$ cat config.mk
export PLATFORM = asap7
export DESIGN_NAME = lse_mult_pipe
export DESIGN_NICKNAME = d
export VERILOG_FILES = /design/src/rtl/lse_mult_pipe.sv
export SDC_FILE = /design/constraint.sdc
export NUM_CORES = 1
export LEC_CHECK = 0
export ABC_CLOCK_PERIOD_IN_PS = 1220
export BUFFER_PORTS_ARGS = -buffer_cell BUFx2_ASAP7_75t_R
export CORE_ASPECT_RATIO = 0.9
export CORE_MARGIN = 2.5
export CORE_UTILIZATION = 50
export CORNER = BC
export CTS_CLUSTER_DIAMETER = 15
export DETAILED_ROUTE_END_ITERATION = 10
export GPL_TIMING_DRIVEN = 0
export HOLD_SLACK_MARGIN = 15.0
export PLACE_DENSITY_LB_ADDON = 0.3
export SLEW_MARGIN = 20
export SYNTH_ARGS = -nofsm -noshare
export SYNTH_HDL_FRONTEND = slang
export SYNTH_HIERARCHICAL = 1
export SYNTH_MINIMUM_KEEP_SIZE = 0
export SYNTH_SLANG_ARGS = --single-unit
$ cat constraint.sdc
# times in ps, capacitances in fF
create_clock -name clk -period 1220 [get_ports clk]
set_input_delay 61 -clock clk [delete_from_list [all_inputs] [get_ports clk]]
set_output_delay 61 -clock clk [all_outputs]
set_load 2 [all_outputs]
$ cat src/rtl/lse_mult_pipe.sv
// rtl/lse_mult_pipe.sv - pipelined, handshaked log-space multiplier with per-lane saturation
// Lane adder plus the STAGES-deep valid/ready pipeline and the saturation event counter.
`timescale 1ns/1ps

module lse_lane_add #(
  parameter int L = 6
) (
  input  logic [L-1:0] i_a,
  input  logic [L-1:0] i_b,
  output logic [L-1:0] o_sum,
  output logic         o_sat
);
  localparam logic [L-1:0] NEG_INF = {1'b1, {(L-1){1'b0}}};
  localparam logic [L-1:0] MAX_POS = {1'b0, {(L-1){1'b1}}};

  logic [L:0] w_s;
  logic       w_hi;
  logic       w_lo;

  assign w_s  = {i_a[L-1], i_a} + {i_b[L-1], i_b};
  // s in [-2^L, -2^(L-1)] clamps to NEG_INF; the exact NEG_INF sum still counts as saturation
  assign w_hi = !w_s[L] && w_s[L-1];
  assign w_lo = w_s[L] && (!w_s[L-1] || (w_s[L-1:0] == NEG_INF));

  always_comb begin
    o_sum = w_s[L-1:0];
    o_sat = 1'b0;
    if (i_a == NEG_INF || i_b == NEG_INF) begin
      o_sum = NEG_INF;
    end else if (w_hi) begin
      o_sum = MAX_POS;
      o_sat = 1'b1;
    end else if (w_lo) begin
      o_sum = NEG_INF;
      o_sat = 1'b1;
    end
  end
endmodule

module lse_mult_pipe #(
  parameter int WIDTH  = 24,
  parameter int LANE_W = 6,
  parameter int STAGES = 2,
  parameter int CNT_W  = 16
) (
  input  logic                      clk,
  input  logic                      rst_n,
  input  logic                      in_valid,
  output logic                      in_ready,
  input  logic [WIDTH-1:0]          operand_a,
  input  logic [WIDTH-1:0]          operand_b,
  input  logic [1:0]                pe_mode,
  output logic                      out_valid,
  input  logic                      out_ready,
  output logic [WIDTH-1:0]          result,
  output logic [WIDTH/LANE_W-1:0]   sat_flags,
  output logic                      mode_err,
  output logic [CNT_W-1:0]          sat_count,
  input  logic                      cnt_clr
);
  localparam int NL = WIDTH / LANE_W;
  localparam int HW = WIDTH / 2;
  localparam logic [LANE_W-1:0] LANE_NEG_INF = {1'b1, {(LANE_W-1){1'b0}}};

  logic [WIDTH-1:0] w_sum_full;
  logic [WIDTH-1:0] w_sum_half;
  logic [WIDTH-1:0] w_sum_lane;
  logic             w_sat_full;
  logic [1:0]       w_sat_half;
  logic [NL-1:0]    w_sat_lane;
  logic [WIDTH-1:0] w_beat_res;
  logic [NL-1:0]    w_beat_flags;
  logic             w_beat_err;

  lse_lane_add #(.L(WIDTH)) u_full (
    .i_a   (operand_a),
    .i_b   (operand_b),
    .o_sum (w_sum_full),
    .o_sat (w_sat_full)
  );

  for (genvar h = 0; h < 2; h++) begin : g_half
    lse_lane_add #(.L(HW)) u_half (
      .i_a   (operand_a[h*HW +: HW]),
      .i_b   (operand_b[h*HW +: HW]),
      .o_sum (w_sum_half[h*HW +: HW]),
      .o_sat (w_sat_half[h])
    );
  end

  for (genvar l = 0; l < NL; l++) begin : g_lane
    lse_lane_add #(.L(LANE_W)) u_lane (
      .i_a   (operand_a[l*LANE_W +: LANE_W]),
      .i_b   (operand_b[l*LANE_W +: LANE_W]),
      .o_sum (w_sum_lane[l*LANE_W +: LANE_W]),
      .o_sat (w_sat_lane[l])
    );
  end

  always_comb begin
    w_beat_res   = w_sum_full;
    w_beat_flags = '0;
    w_beat_err   = 1'b0;
    case (pe_mode)
      2'b00: w_beat_flags[0] = w_sat_full;
      2'b01: begin
        w_beat_res   = w_sum_lane;
        w_beat_flags = w_sat_lane;
      end
      2'b10: begin
        w_beat_res        = w_sum_half;
        w_beat_flags[1:0] = w_sat_half;
      end
      default: begin
        w_beat_res = {NL{LANE_NEG_INF}};
        w_beat_err = 1'b1;
      end
    endcase
  end

  logic [STAGES-1:0] r_valid;
  logic [WIDTH-1:0]  r_res   [STAGES];
  logic [NL-1:0]     r_flags [STAGES];
  logic [STAGES-1:0] r_err;
  logic [STAGES-1:0] w_load;
  logic [CNT_W-1:0]  r_sat_count;
  logic              w_out_fire;

  // A stage may load whenever any stage at or after it has a hole, or the output drains
  for (genvar k = 0; k < STAGES; k++) begin : g_load
    assign w_load[k] = out_ready || !(&r_valid[STAGES-1:k]);
  end

  always_ff @(posedge clk or negedge rst_n) begin
    if (!rst_n) begin
      r_valid <= '0;
      r_err   <= '0;
      for (int k = 0; k < STAGES; k++) begin
        r_res[k]   <= '0;
        r_flags[k] <= '0;
      end
    end else begin
      for (int k = STAGES-1; k >= 1; k--) begin
        if (w_load[k]) begin
          r_valid[k] <= r_valid[k-1];
          if (r_valid[k-1]) begin
            r_res[k]   <= r_res[k-1];
            r_flags[k] <= r_flags[k-1];
            r_err[k]   <= r_err[k-1];
          end
        end
      end
      if (w_load[0]) begin
        r_valid[0] <= in_valid;
        if (in_valid) begin
          r_res[0]   <= w_beat_res;
          r_flags[0] <= w_beat_flags;
          r_err[0]   <= w_beat_err;
        end
      end
    end
  end

  assign w_out_fire = r_valid[STAGES-1] && out_ready;

  always_ff @(posedge clk or negedge rst_n) begin
    if (!rst_n) begin
      r_sat_count <= '0;
    end else if (cnt_clr) begin
      r_sat_count <= '0;
    end else if (w_out_fire && (|r_flags[STAGES-1]) && !(&r_sat_count)) begin
      r_sat_count <= r_sat_count + CNT_W'(1);
    end
  end

  assign in_ready  = w_load[0];
  assign out_valid = r_valid[STAGES-1];
  assign result    = r_res[STAGES-1];
  assign sat_flags = r_flags[STAGES-1];
  assign mode_err  = r_err[STAGES-1];
  assign sat_count = r_sat_count;
endmodule

======== Word-level counts from Yosys, hierarchy flattened ========
Index checks and enable logic that the tools add are counted.
word-level totals
  flip-flop bits (word level) ............. 76
  bits in latches ......................... 0
  memories kept ........................... 0
  output and inout port bits .............. 47
  bits in read-only memories .............. 0
  bits in writable memories ............... 0
  logic and storage cells ................. 147
operators by class
  $mul .................................... 0
  $lt $le $gt $ge ......................... 0
  div/mod/pow operators ................... 0
  reductions and logical operators ........ 58
  mux-type cells .......................... 49
  bitwise operators ....................... 0
  shift-type cells ........................ 0
  $add $sub $neg .......................... 8
  equality and inequality tests ........... 23
operator list
  operator                                                               count
  12-bit equality test, second input constant                            6
  24-bit equality test, second input constant                            3
  6-bit equality test, second input constant                             12
  12-bit 2-to-1 mux                                                      6
  24-bit 2-to-1 mux                                                      3
  6-bit 2-to-1 mux                                                       12
  24-bit case mux with 3 select lines                                    1
  16-bit 2-to-1 mux                                                      2
  6-bit by 6-bit adder with 7-bit output                                 4
  12-bit by 12-bit adder with 13-bit output                              2
  24-bit by 24-bit adder with 25-bit output                              1
  1-bit 2-to-1 mux                                                       22
  1-bit logical AND                                                      17
  1-bit logical NOT                                                      17
  16-bit by 1-bit adder with 16-bit output, second input constant        1
  1-bit logical OR                                                       16
  16-bit AND reduction                                                   1
  2-bit AND reduction                                                    3
  4-bit OR reduction                                                     1
  1-bit case mux with 3 select lines                                     1
  3-bit OR reduction                                                     1
  2-bit by 1-bit equality test with 1-bit output, second input constant  1
  2-bit equality test, second input constant                             1
  2-bit logical NOT                                                      1
  3 further kinds                                                        3

======== Logic depth before layout (Yosys ltp) ========
Gate-level depths: netlist (run 1).
  depth in word-level cells ............... 8
  depth in mapped cells ................... 17

======== By module ========
The synthesis (run 1) kept the hierarchy.
modules (own cells, without submodules)
  module                                area an instance (µm²)  cells an instance  instances  seq. area each (µm²)
  lse_mult_pipe                         61.732                  456                1          28.810
  lse_lane_add at u_full                29.452                  251                1          0.000
  lse_lane_add at g_lane[0].u_lane ...  5.526                   49                 4          0.000
  lse_lane_add at g_half[1].u_half      14.420                  128                1          0.000
  lse_lane_add at g_half[0].u_half      14.230                  126                1          0.000

======== Worst setup path before layout (run 1) ========
No wires, ideal clock.
  path kind ............................... input port to flip-flop
  from .................................... input operand_a[0]
  to ...................................... register r_res[31] (netlist name)
  required time ........................... 1205.3 ps
  setup time .............................. 14.7 ps
  data arrival time ....................... 444.1 ps
  path slack .............................. 761.3 ps
  stages on the path ...................... 16
  cells stage by stage .................... OA211x2 -> AO221x1 -> AND4x2 -> OR4x1 -> AO21x1 -> AO21x1 -> MAJx2 -> MAJx2 -> FAx1 -> INVx1 -> AND2x2 -> OA31x2 -> OA21x2 -> AO21x1 -> AO221x1 -> OA21x2
between the ends
  word-level cells in the longest chain between the ends .. 8
  elaborated cells between the ends (all ways) .. 25
  those cells by class .................... add/sub: 2; eq/ne: 4; mux: 7; reduce/logical: 12
ends and longest elaborated chain
  what                                                       line  RTL
  start: declaration                                         50    input logic [WIDTH-1:0] operand_a,
  24-bit by 24-bit adder with 25-bit output                  20    assign w_s = {i_a[L-1], i_a} + {i_b[L-1], i_b};
  24-bit equality test or 1-bit logical NOT (tied branches)  23    assign w_lo = w_s[L] && (!w_s[L-1] || (w_s[L-1:0] == NEG_INF));
  1-bit logical OR                                           23
  1-bit logical AND                                          23
  24-bit 2-to-1 mux                                          33    end else if (w_lo) begin
  24-bit 2-to-1 mux                                          30    end else if (w_hi) begin
  24-bit 2-to-1 mux *                                        28    if (i_a == NEG_INF || i_b == NEG_INF) begin
  net w_sum_full[7]                                          65    logic [WIDTH-1:0] w_sum_full;
  24-bit case mux with 3 select lines *                      104   case (pe_mode)
  end signal: indexed assignment                             147   r_res[k] <= r_res[k-1];
  end: declaration                                           122   logic [WIDTH-1:0] r_res [STAGES];
The timed path passes the listed nets; every way through them passes the cells marked *.
A chain may end at the register's enable or synchronous reset.

======== Final worst setup path (run 1) ========
  from .................................... input operand_a[0]
  to ...................................... register r_res[40] (netlist name)
The elaborated chain is that of the path after synthesis.

==> out/qor.yml, run 1 <==
cts_tree: "done"
rsz0062_at_grt: "no"
row_count: 58
drtPass1Iterations: 5
slowest_delay_ps: 85
htree_levels: 3
multi_input_area_um2: 102
hold_path_class: "input port to flop"
final_max_slew_viol_count: 0
routed_wl_mm: 3.25
p_int_w: 0.000276
wl_per_cell_um: 2.22
dp.final_hpwl_mm: 2.65
synthArstFlopShare: 1.00
grt_max_degree: 77
power_switching_share: 0.378
crit_top_cell: "AO21x1"
drt_iter0_markers: 427
holdBufCountCts: 0
drcViolationCount: 0
cts_root_buf: "BUFx4"
worstMarginPinSlew_ps: 116
dieWidth_um: 22.8
nFillCells: 1558
syn2layout_area_growth_pct: 11.5
slew-limit-headroom: 0.636
p_sw_w: 0.000168
yosys_most_used_dff: "DFFASRHQNx1"
setup.worst_path.start_class: "input port"
grtUsagem3: 0.151
crit_arrival_ps: 524
p_comb_frac: 0.615
initial_core_util: 0.512
cts.path.max_buffers: 2
setup_violations: 0
overflow: 0
maxCapViolCount: 0
post-route-min-period_ps: 491
cts.sinks: 76
power_w: 0.000444
portBuffers: 100
die_h_um: 21.0
synth_common_cells: "INVx1 (121), OA21x2 (100), AND2x2 (85)"
fmax_mhz: 2040
endpoint_kind: "flop"
ir_worst_vdd_uv: 980
grt_use_total: 0.0787
cpMaxStageDelayCell: "FAx1"
outcome: "finished, final reports clean"
yosysTopAreaCellShare: 0.203
yosysTopAreaCell: "DFFASRHQNx1"
drive_gt1_frac: 0.486
ant_nets: 0
avgSynthCellArea_um2: 0.123
clock_skew_ps: 3.62
dieArea_um2: 478
ys_top_cells_by_area: "DFFASRHQNx1 (20%), OA21x2 (7.2%), XOR2x2 (6.8%)"
fin_crit_sh: 0.402
postLayoutCoreUtil: 0.571
crit_fanout: 13
power_density_nw_per_um2: 2810
vias: 11387
worstPathRequired_ps: 1253
grt_pass1_vias: 9809
timing.setup.tns_ps: 0
busiest_layer: "M2"
grtUsagem4: 0.0181
antennaDiodeCount: 0
ys_warn_count: 39
ios: 102
synth_cells: 1157
m2_usage: 0.198
cts_resized: 0
hold_ws_ps: 24.3
syn_area_um2: 142
grt_pass1_wl_mm: 5.01
core_um2: 277
p_clk_frac: 0.147
synth.most_common_cell: "INVx1"
p_leak_nw: 98.0
critPathKind: "input port to flop"
clk_latency_ps: 47
cts_setup_buffers: 0
synth_cell_types: 45
ys_ff_latch: 76
cts-buffers-inserted: 9
seq_area_um2: 28.8
vias_per_cell: 7.77
gp_congestion: 0.579
layout.nets: 1414
clk_pin_slew_worst_paths_ps: 16
seq_power_share: 0.238
hold_viol: 0
ys_seq_area_frac: 0.203
cp_cell_sequence: "BUFx2, OA211x2, AO221x1, AND4x2, OR4x1, AO21x1, AO21x1, MAJx2, MAJx2, FAx1, INVx1, AND2x2, OA31x2, OA22x2, AO21x1, AO221x1, OA21x2"
[routing by layer]
metal	share of wire	wire length, µm	vias up
M7	0	0	-
M6	0	0	0
M5	0.026	84	2
M4	0.11	350	66
M3	0.46	1500	623
M2	0.40	1310	6309
M1	-	-	4387
[per-stage QoR]
stage	instance area [µm²]	std cells	setup slack (ps)
after floorplan	145	1232	761
after global placement	156	1448	688
after detailed placement	156	1448	686
after CTS	158	1464	735
after global routing	158	1466	721
final	158	1466	729
[state kept, by name, summed over array words and instances, names as in the netlist]
register and count:
sat_count 16, r_valid 2, sat_flags 4, r_res 24, result 24, r_flags 4, r_err 2
[final timing paths]
check                      slack [ps]       endpoint  cells after the start         start
min                                24     r_valid[1]                      2     out_ready
max in group asynchronous        1117     result[23]                      2         rst_n
min in group asynchronous          29   sat_count[4]                      1         rst_n
min reg2reg                        48     result[17]                      2     r_res[41]
max                               729      r_res[40]                     17  operand_a[0]
max reg2reg                       981  sat_count[12]                      7  sat_count[0]
[power by group through the flow]
stage                     combinational (W)  sequential (W)  clock (W)
after floorplan                    0.000223        0.000107          0
after global placement             0.000271        0.000108          0
after detailed placement           0.000273        0.000108          0
after CTS                          0.000273        0.000106  0.0000661
after global routing               0.000285        0.000106  0.0000686
final                              0.000273        0.000106  0.0000654
[layout by cell type (no fill, tap or decap), types with 29 or more instances in the layout]
cell type	netlist	layout
MAJx2	60	60
NOR2x1	36	36
XNOR2x2	38	38
XOR2x2	60	60
OA21x2	100	100
NAND2x1	42	42
BUFx2	67	167
OA211x2	29	29
AO21x1	74	74
AND3x1	46	46
OR3x1	40	40
DFFASRHQNx1	76	76
OR2x2	36	36
TIEHIx1	1	76
AND2x2	85	85
AO221x1	29	29
OR4x1	37	37
INVx1	121	121
[layout make-up]
class | instances | share of cell area
Multi-Input combinational cell | 882 | 0.644
Sequential cell | 76 | 0.182
Timing Repair Buffer | 102 | 0.0496
Buffer | 77 | 0.0371
Inverter | 121 | 0.0334
Tap cell | 116 | 0.0214
Tie cell | 76 | 0.0210
Clock buffer | 12 | 0.00949
Clock inverter | 4 | 0.00221
[cells by family (layout without fill, tap and decap cells)]
kind of cell | Yosys count | count (layout) | synth area share
buffers and inverters | 198 | 316 | 0.0787
other | 1 | 76 | 0.000308
AO/OA/AOI/OAI | 333 | 333 | 0.281
flip-flops | 76 | 76 | 0.203
AND/OR/NAND/NOR | 369 | 369 | 0.241
XOR/XNOR | 106 | 106 | 0.121
adder cells (fa/ha/maj) | 74 | 74 | 0.0756
[worst max-delay path, delay by kind of cell]
| kind | cells | cell delay (ps) |
|---|---|---|
| fa+ha+maj | 3 | 127 |
| compound gates | 9 | 199 |
| buf+inv | 2 | 54 |
| simple gates | 3 | 74 |
Power figures use the tool's default switching activity.
==> run 2: changes to the inputs <==
--- a/config.mk
+++ b/config.mk
@@ -5,7 +5,8 @@
 export SDC_FILE = /design/constraint.sdc
 export NUM_CORES = 1
 export LEC_CHECK = 0
-export ABC_CLOCK_PERIOD_IN_PS = 1220
+export ABC_AREA = 1
+export ABC_CLOCK_PERIOD_IN_PS = 460
 export BUFFER_PORTS_ARGS = -buffer_cell BUFx2_ASAP7_75t_R
 export CORE_ASPECT_RATIO = 0.9
 export CORE_MARGIN = 2.5
==> constraint.sdc (replaced) <==
# times in ps, capacitances in fF
create_clock -name clk -period 460 [get_ports clk]
set_input_delay 23 -clock clk [delete_from_list [all_inputs] [get_ports clk]]
set_output_delay 23 -clock clk [all_outputs]
set_load 2 [all_outputs]
==> run 2 against run 1 <==
Compared with the run above:
- sequential cell count did not move
- worst setup slack worse by 680 ps
- combinational power grew to 3.0 times the previous value
- sequential share of layout area decreased by 2.5 points
- register-to-register slack lost 740 ps
- core utilization decreased by 0.66 points
- cell count grew 23%
- critical endpoint is now r_res[34]
- largest cell class unchanged
==> out/qor.yml, run 2 <==
outcome: "finished, final reports clean"
p_leak_nw: 106  # +7.9%
worstMarginPinSlew_ps: 86.3  # -30.2 ps
timing.setup.tns_ps: 0  # unchanged
htree_levels: 3  # unchanged
row_count: 63  # +8.6%
dp.final_hpwl_mm: 2.96  # +12%
hold_path_class: "input port to flop"
holdCritStartpoint: "cnt_clr"
drcViolationCount: 0  # unchanged
placed_area_um2: 181  # +16%
crit_arrival_ps: 440  # -83 ps
synthArstFlopShare: 1.00  # unchanged
layout.nets: 1741  # +23%
vias_per_cell: 6.78  # -13%
ys_seq_area_frac: 0.173  # -0.0300
final_max_slew_viol_count: 0  # unchanged
overflow: 0  # unchanged
post-route-min-period_ps: 409
power_density_nw_per_um2: 6880  # +140%
ys_warn_count: 39  # unchanged
worstPathRequired_ps: 491  # -761 ps
endpoint_kind: "flop"
cts_root_buf: "BUFx4"
setup_violations: 0  # unchanged
final_common_cell: "NOR2x1"
design_area_um2: 184  # +16%
clock_skew_ps: 3.88  # +0.263 ps
grt_use_total: 0.0769  # -0.00185
wl_per_cell_um: 1.94  # -12%
ys_top_cells_by_area: "DFFASRHQNx1 (17%), NOR2x1 (14%), AOI21x1 (8.6%)"
cts.path.max_buffers: 2  # unchanged
syn2layout_area_growth_pct: 10.4
ir_worst_vdd_uv: 2590  # +160%
drive_gt1_frac: 0.278  # -0.207
grt_pass1_wl_mm: 5.62  # +12%
core_um2: 326  # +18%
dieWidth_um: 24.2  # +6.5%
synth_common_cells: "NOR2x1 (270), INVx1 (216), NAND2x1 (162)"
drtPass1Iterations: 4  # -1
crit_start: "operand_a[15]"
ios: 102  # unchanged
critPathKind: "input port to flop"
initial_core_util: 0.511  # -0.000834
dp_slack_ps: 5.51  # -681 ps
power_w: 0.00126  # +180%
setup_ws_ps: 51.3  # -678 ps
slew-limit-headroom: 0.730  # +0.0943
portBuffers: 99  # -1.0%
yosys_most_used_dff: "DFFASRHQNx1"
dieArea_um2: 541  # +13%
grt_pass1_vias: 11037  # +13%
crit_fanout: 12  # -1
yosysTopAreaCell: "DFFASRHQNx1"
ant_nets: 0  # unchanged
maxCapViolCount: 0  # unchanged
vias: 12224  # +7.4%
avgSynthCellArea_um2: 0.113  # -7.8%
routed_wl_mm: 3.50  # +7.8%
grt_max_degree: 77  # unchanged
die_h_um: 22.3  # +6.4%
gp_congestion: 0.589  # +1.8%
ys_ff_latch: 76  # unchanged
mostFrequentLayoutCells: "NOR2x1 (270), INVx1 (216), NAND2x1 (162)"
drt_iter0_markers: 235  # -45%
cts-buffers-inserted: 9  # unchanged
rr_startpoint: "sat_count[0]"
hold_viol: 0  # unchanged
synth_cell_types: 41  # -8.9%
synth_cells: 1473  # +27%
rsz0062_at_grt: "no"
antennaDiodeCount: 0  # unchanged
fmax_mhz: 2450
yosysTopAreaCellShare: 0.173  # -0.0300
cts.sinks: 76  # unchanged
syn_area_um2: 167  # +17%
synth.most_common_cell: "NOR2x1"
cts_tree: "done"
setup.worst_path.start_class: "input port"
clk_latency_ps: 48  # about the same
cts_resized: 0  # unchanged
clk_pin_slew_worst_paths_ps: 19  # +3 ps
fin_crit_sh: 0.889
run 2: changes by cell type in the layout (fill, tap and decap cells not counted), moves of 40 or more:
cell	delta
AND3x1	-40
AOI21x1	+111
INVx1	+95
MAJx2	-58
NAND2x1	+120
NOR2x1	+234
OA21x2	-73
OAI21x1	+76
run 2: area by class of cell:
type	instances	area, µm²
multi-input combinational	1104	122
fill	1866	142
inverter	226	10.1
timing repair buffer	113	8.73
clock inverter	5	0.423
clock buffer	11	1.22
sequential	76	28.8
tie	76	3.32
tap	126	3.67
buffer	66	5.93
run 2: path summary, 6_finish.rpt:
path                                      end  slack [ps]  depth (start not counted)
worst max-delay path                r_res[34]          51                         19
worst min-delay path            sat_count[14]          16                          5
worst max register to register   sat_count[2]         241                          7
worst min register to register      result[7]          46                          2
max in group asynchronous          r_valid[1]         388                          6
min in group asynchronous       sat_count[11]          24                          5
run 2: per-layer routing:
metal / vias up / GRT usage / wire length, µm
M1: 4942 / - / -
M2: 6612 / 0.196 / 1450
M3: 600 / 0.146 / 1630
M4: 70 / 0.0163 / 331
M5: 0 / 0.0151 / 90
M6: 0 / 0 / 0
M7: - / 0 / 0
run 2: power by group:
part           leakage, nW  switching [W]  internal (W)
clock network         1.27      0.0000908     0.0000710
registers             8.65      0.0000295      0.000264
logic                 95.8       0.000460      0.000349
total                  106       0.000580      0.000685
run 2: critical path, stage by stage:
cell      delay, ps
BUFx2            27
XNOR2x2          34
INVx1            14
NAND2x1          13
OAI21x1          17
NAND2x1          11
NAND3x1          14
INVx1            13
NAND2x1          11
AO21x1           16
FAx1             55
NOR2x1           50
INVx1            29
BUFx2            32
AO21x1           21
NOR2x1            8
AND2x2           16
AOI221x1         13
AOI21x1          12
run 2: stage by stage:
| step | util | hold WS (ps) | cells |
|---|---|---|---|
| 4_1_cts | 0.561 | 15.0 | 1797 |
| 5_1_grt | 0.564 | 16.1 | 1803 |
| 3_3_place_gp | 0.554 | 34.0 | 1773 |
| 6_report | 0.564 | 16.3 | 1803 |
| 2_1_floorplan | - | 6.10 | 1548 |
| 3_5_place_dp | 0.554 | 34.0 | 1773 |
run 2: what timing repair did:
item                      in CTS  in global routing
setup buffers                  0                  0
hold buffers                   8                  4
hold endpoints to repair       9                 43
run 2: logic make-up after synthesis:
| kind of cell | share of synthesized area |
|---|---|
| AOI/OAI and AO/OA | 0.239 |
| xor gates and xnor gates | 0.114 |
| adders and majority gates | 0.0187 |
| buffers and inverters | 0.0963 |
| DFF | 0.173 |
| other | 0.000263 |
| and+or+nand+nor | 0.360 |
==> run 3: changes to the inputs <==
--- a/config.mk
+++ b/config.mk
@@ -17,6 +17,7 @@
 export GPL_TIMING_DRIVEN = 0
 export HOLD_SLACK_MARGIN = 15.0
 export PLACE_DENSITY_LB_ADDON = 0.3
+export REMOVE_ABC_BUFFERS = 1
 export SLEW_MARGIN = 20
 export SYNTH_ARGS = -nofsm -noshare
 export SYNTH_HDL_FRONTEND = slang
==> run 3 against run 2 <==
Compared with the run above:
- maximum frequency down 2.8%
- critical path depth decreased by 1
- combinational power shrank 3.8%
- non-clock buffer count decreased by 57
- first-iteration DRC count up 3.4%
- sequential share of layout area up 0.32 points
- global-route usage down 0.062 points
- clock skew fell by 0.62 ps
- die area unchanged
- register-to-register slack got worse by 27 ps
- critical path type unchanged
==> out/qor.yml, run 3 (synthesis results as in run 2) <==
outcome: "finished, final reports clean"
hold_viol: 0  # unchanged
maxCapViolCount: 0  # unchanged
dp_slack_ps: -8.54  # -14.1 ps
slew-limit-headroom: 0.437  # -0.293
portBuffers: 101  # +2.0%
cpMaxStageDelayCell: "FAx1"
cts.sinks: 76  # unchanged
p_leak_nw: 103  # -2.1%
crit_top_cell: "INVx1"
hold_path_class: "input port to flop"
gp_congestion: 0.578  # -1.9%
cts_tree: "done"
layout.nets: 1684  # -3.3%
wl_m4_um: 390  # +18%
cp_top_family: "simple AND/OR/NAND/NOR gates"
drt-m2-wl_mm: 1.42  # -2.1%
cts-buffers-inserted: 9  # unchanged
rsz0062_at_grt: "no"
overflow: 0  # unchanged
crit_fanout: 17  # +5
critPathKind: "input port to flop"
worstMarginPinSlew_ps: 180  # +93.8 ps
clk_pin_slew_worst_paths_ps: 18  # about the same
grt_pass1_vias: 10873  # -1.5%
setup_violations: 0  # unchanged
drt_iter0_markers: 243  # +3.4%
worstPathRequired_ps: 493  # +2 ps
dieWidth_um: 24.2  # unchanged
fin_crit_sh: 0.914  # +0.0254
cts_resized: 0  # unchanged
final_max_slew_viol_count: 0  # unchanged
antennaDiodeCount: 0  # unchanged
cts.path.max_buffers: 2  # unchanged
power_w: 0.00127  # +0.21%
vias: 11968  # -2.1%
dieArea_um2: 541  # unchanged
mostFrequentLayoutCells: "NOR2x1 (268), INVx1 (216), NAND2x1 (162)"
power_density_nw_per_um2: 7030  # +2.2%
cp_cell_sequence: "BUFx2, NAND2x2, INVx1, AOI21x1, OAI21x1, INVx1, NOR2x1, OAI21x1, NAND2x1, AO21x1, FAx1, NOR2x1, INVx1, AND2x2, NOR2x2, AND2x2, AOI221x1, AOI21x1"
vias_per_cell: 6.85  # +1.1%
setup_ws_ps: 39.6  # -11.7 ps
cts_root_buf: "BUFx4"
ir_worst_vdd_uv: 2340  # -9.7%
core_um2: 326  # unchanged
syn2layout_area_growth_pct: 8.21
clk_latency_ps: 48  # about the same
crit_arrival_ps: 454  # +13 ps
die_h_um: 22.3  # unchanged
htree_levels: 3  # unchanged
grt_pass1_wl_mm: 5.55  # -1.4%
setup.worst_path.start_class: "input port"
ios: 102  # unchanged
clock_skew_ps: 3.27  # -0.617 ps
drtPass1Iterations: 4  # unchanged
routed_wl_mm: 3.44  # -1.7%
dr_wl_m3_mm: 1.55  # -4.7%
drive_gt1_frac: 0.254  # -0.0242
ant_nets: 0  # unchanged
fmax_mhz: 2380  # -2.8%
initial_core_util: 0.511  # unchanged
final_common_cell: "NOR2x1"
post-route-min-period_ps: 420  # +11.7 ps
grt_use_total: 0.0763  # -0.000621
dp.final_hpwl_mm: 2.83  # -4.4%
path_buf_inv: 4  # -1
grt_max_degree: 77  # unchanged
slowest_delay_ps: 56  # +2 ps
drcViolationCount: 0  # unchanged
endpoint_kind: "flop"
row_count: 63  # unchanged
wl_per_cell_um: 1.97  # +1.6%
## run 3: repair_timing
| item | in CTS | in global routing |
|---|---|---|
| hold buffers | 11 | 4 |
| hold endpoints to repair | 18 | 17 |
| setup endpoints to repair | 0 | 0 |
| setup buffers | 0 | 0 |
## run 3: metrics by stage
| step | util | instance area (µm²) | instances | hold WS (ps) | setup TNS, ps |
|---|---|---|---|---|---|
| CTS | 0.550 | 179 | 1740 | 16.9 | 0 |
| global route | 0.553 | 180 | 1746 | 16.0 | 0 |
| detailed placement | 0.541 | 176 | 1713 | 34.5 | -36.4 |
| finish | 0.553 | 180 | 1746 | 18.1 | 0 |
| global placement | 0.537 | 175 | 1709 | 34.2 | -46.8 |
| floorplan | - | 164 | 1482 | 6.10 | 0 |
## run 3: worst paths after layout
check,start,end,slack (ps),depth (start not counted)
worst max-delay path,operand_b[2],r_res[32],40,18
worst min-delay path,cnt_clr,sat_count[14],18,4
worst max register to register,sat_count[9],sat_count[14],214,8
worst min register to register,r_res[31],result[7],47,2
max in group asynchronous,rst_n,r_res[32],390,6
min in group asynchronous,rst_n,sat_count[0],18,5
## run 3: cell type report
type                    count  area [µm²]
well taps                 126        3.67
clock inverters             3       0.481
tie cells                  76        3.32
fillers                  1889         146
repair buffers            122        10.3
clock buffers              13        1.79
inverters                 226        10.1
flip-flops and latches     76        28.8
multi-input cells        1104         122
## run 3: routing by layer
metal | GRT usage | vias to the layer above | part of all wire
M1 | - | 4826 | -
M2 | 0.199 | 6481 | 0.41
M3 | 0.140 | 594 | 0.45
M4 | 0.0189 | 67 | 0.11
M5 | 0.0141 | 0 | 0.024
M6 | 0 | 0 | 0
M7 | 0 | - | 0
## run 3: worst min-delay path, cell delays in order
cell    delay (ps)
BUFx2           10
BUFx2           22
NOR3x1          13
NOR2x1           9
## run 3: power by group
part / leakage (nW) / internal (W) / switching [W]
Clock: 1.73 / 0.000105 / 0.0000915
Combinational: 93.1 / 0.000327 / 0.000451
Sequential: 8.65 / 0.000264 / 0.0000289
Total: 103 / 0.000696 / 0.000571
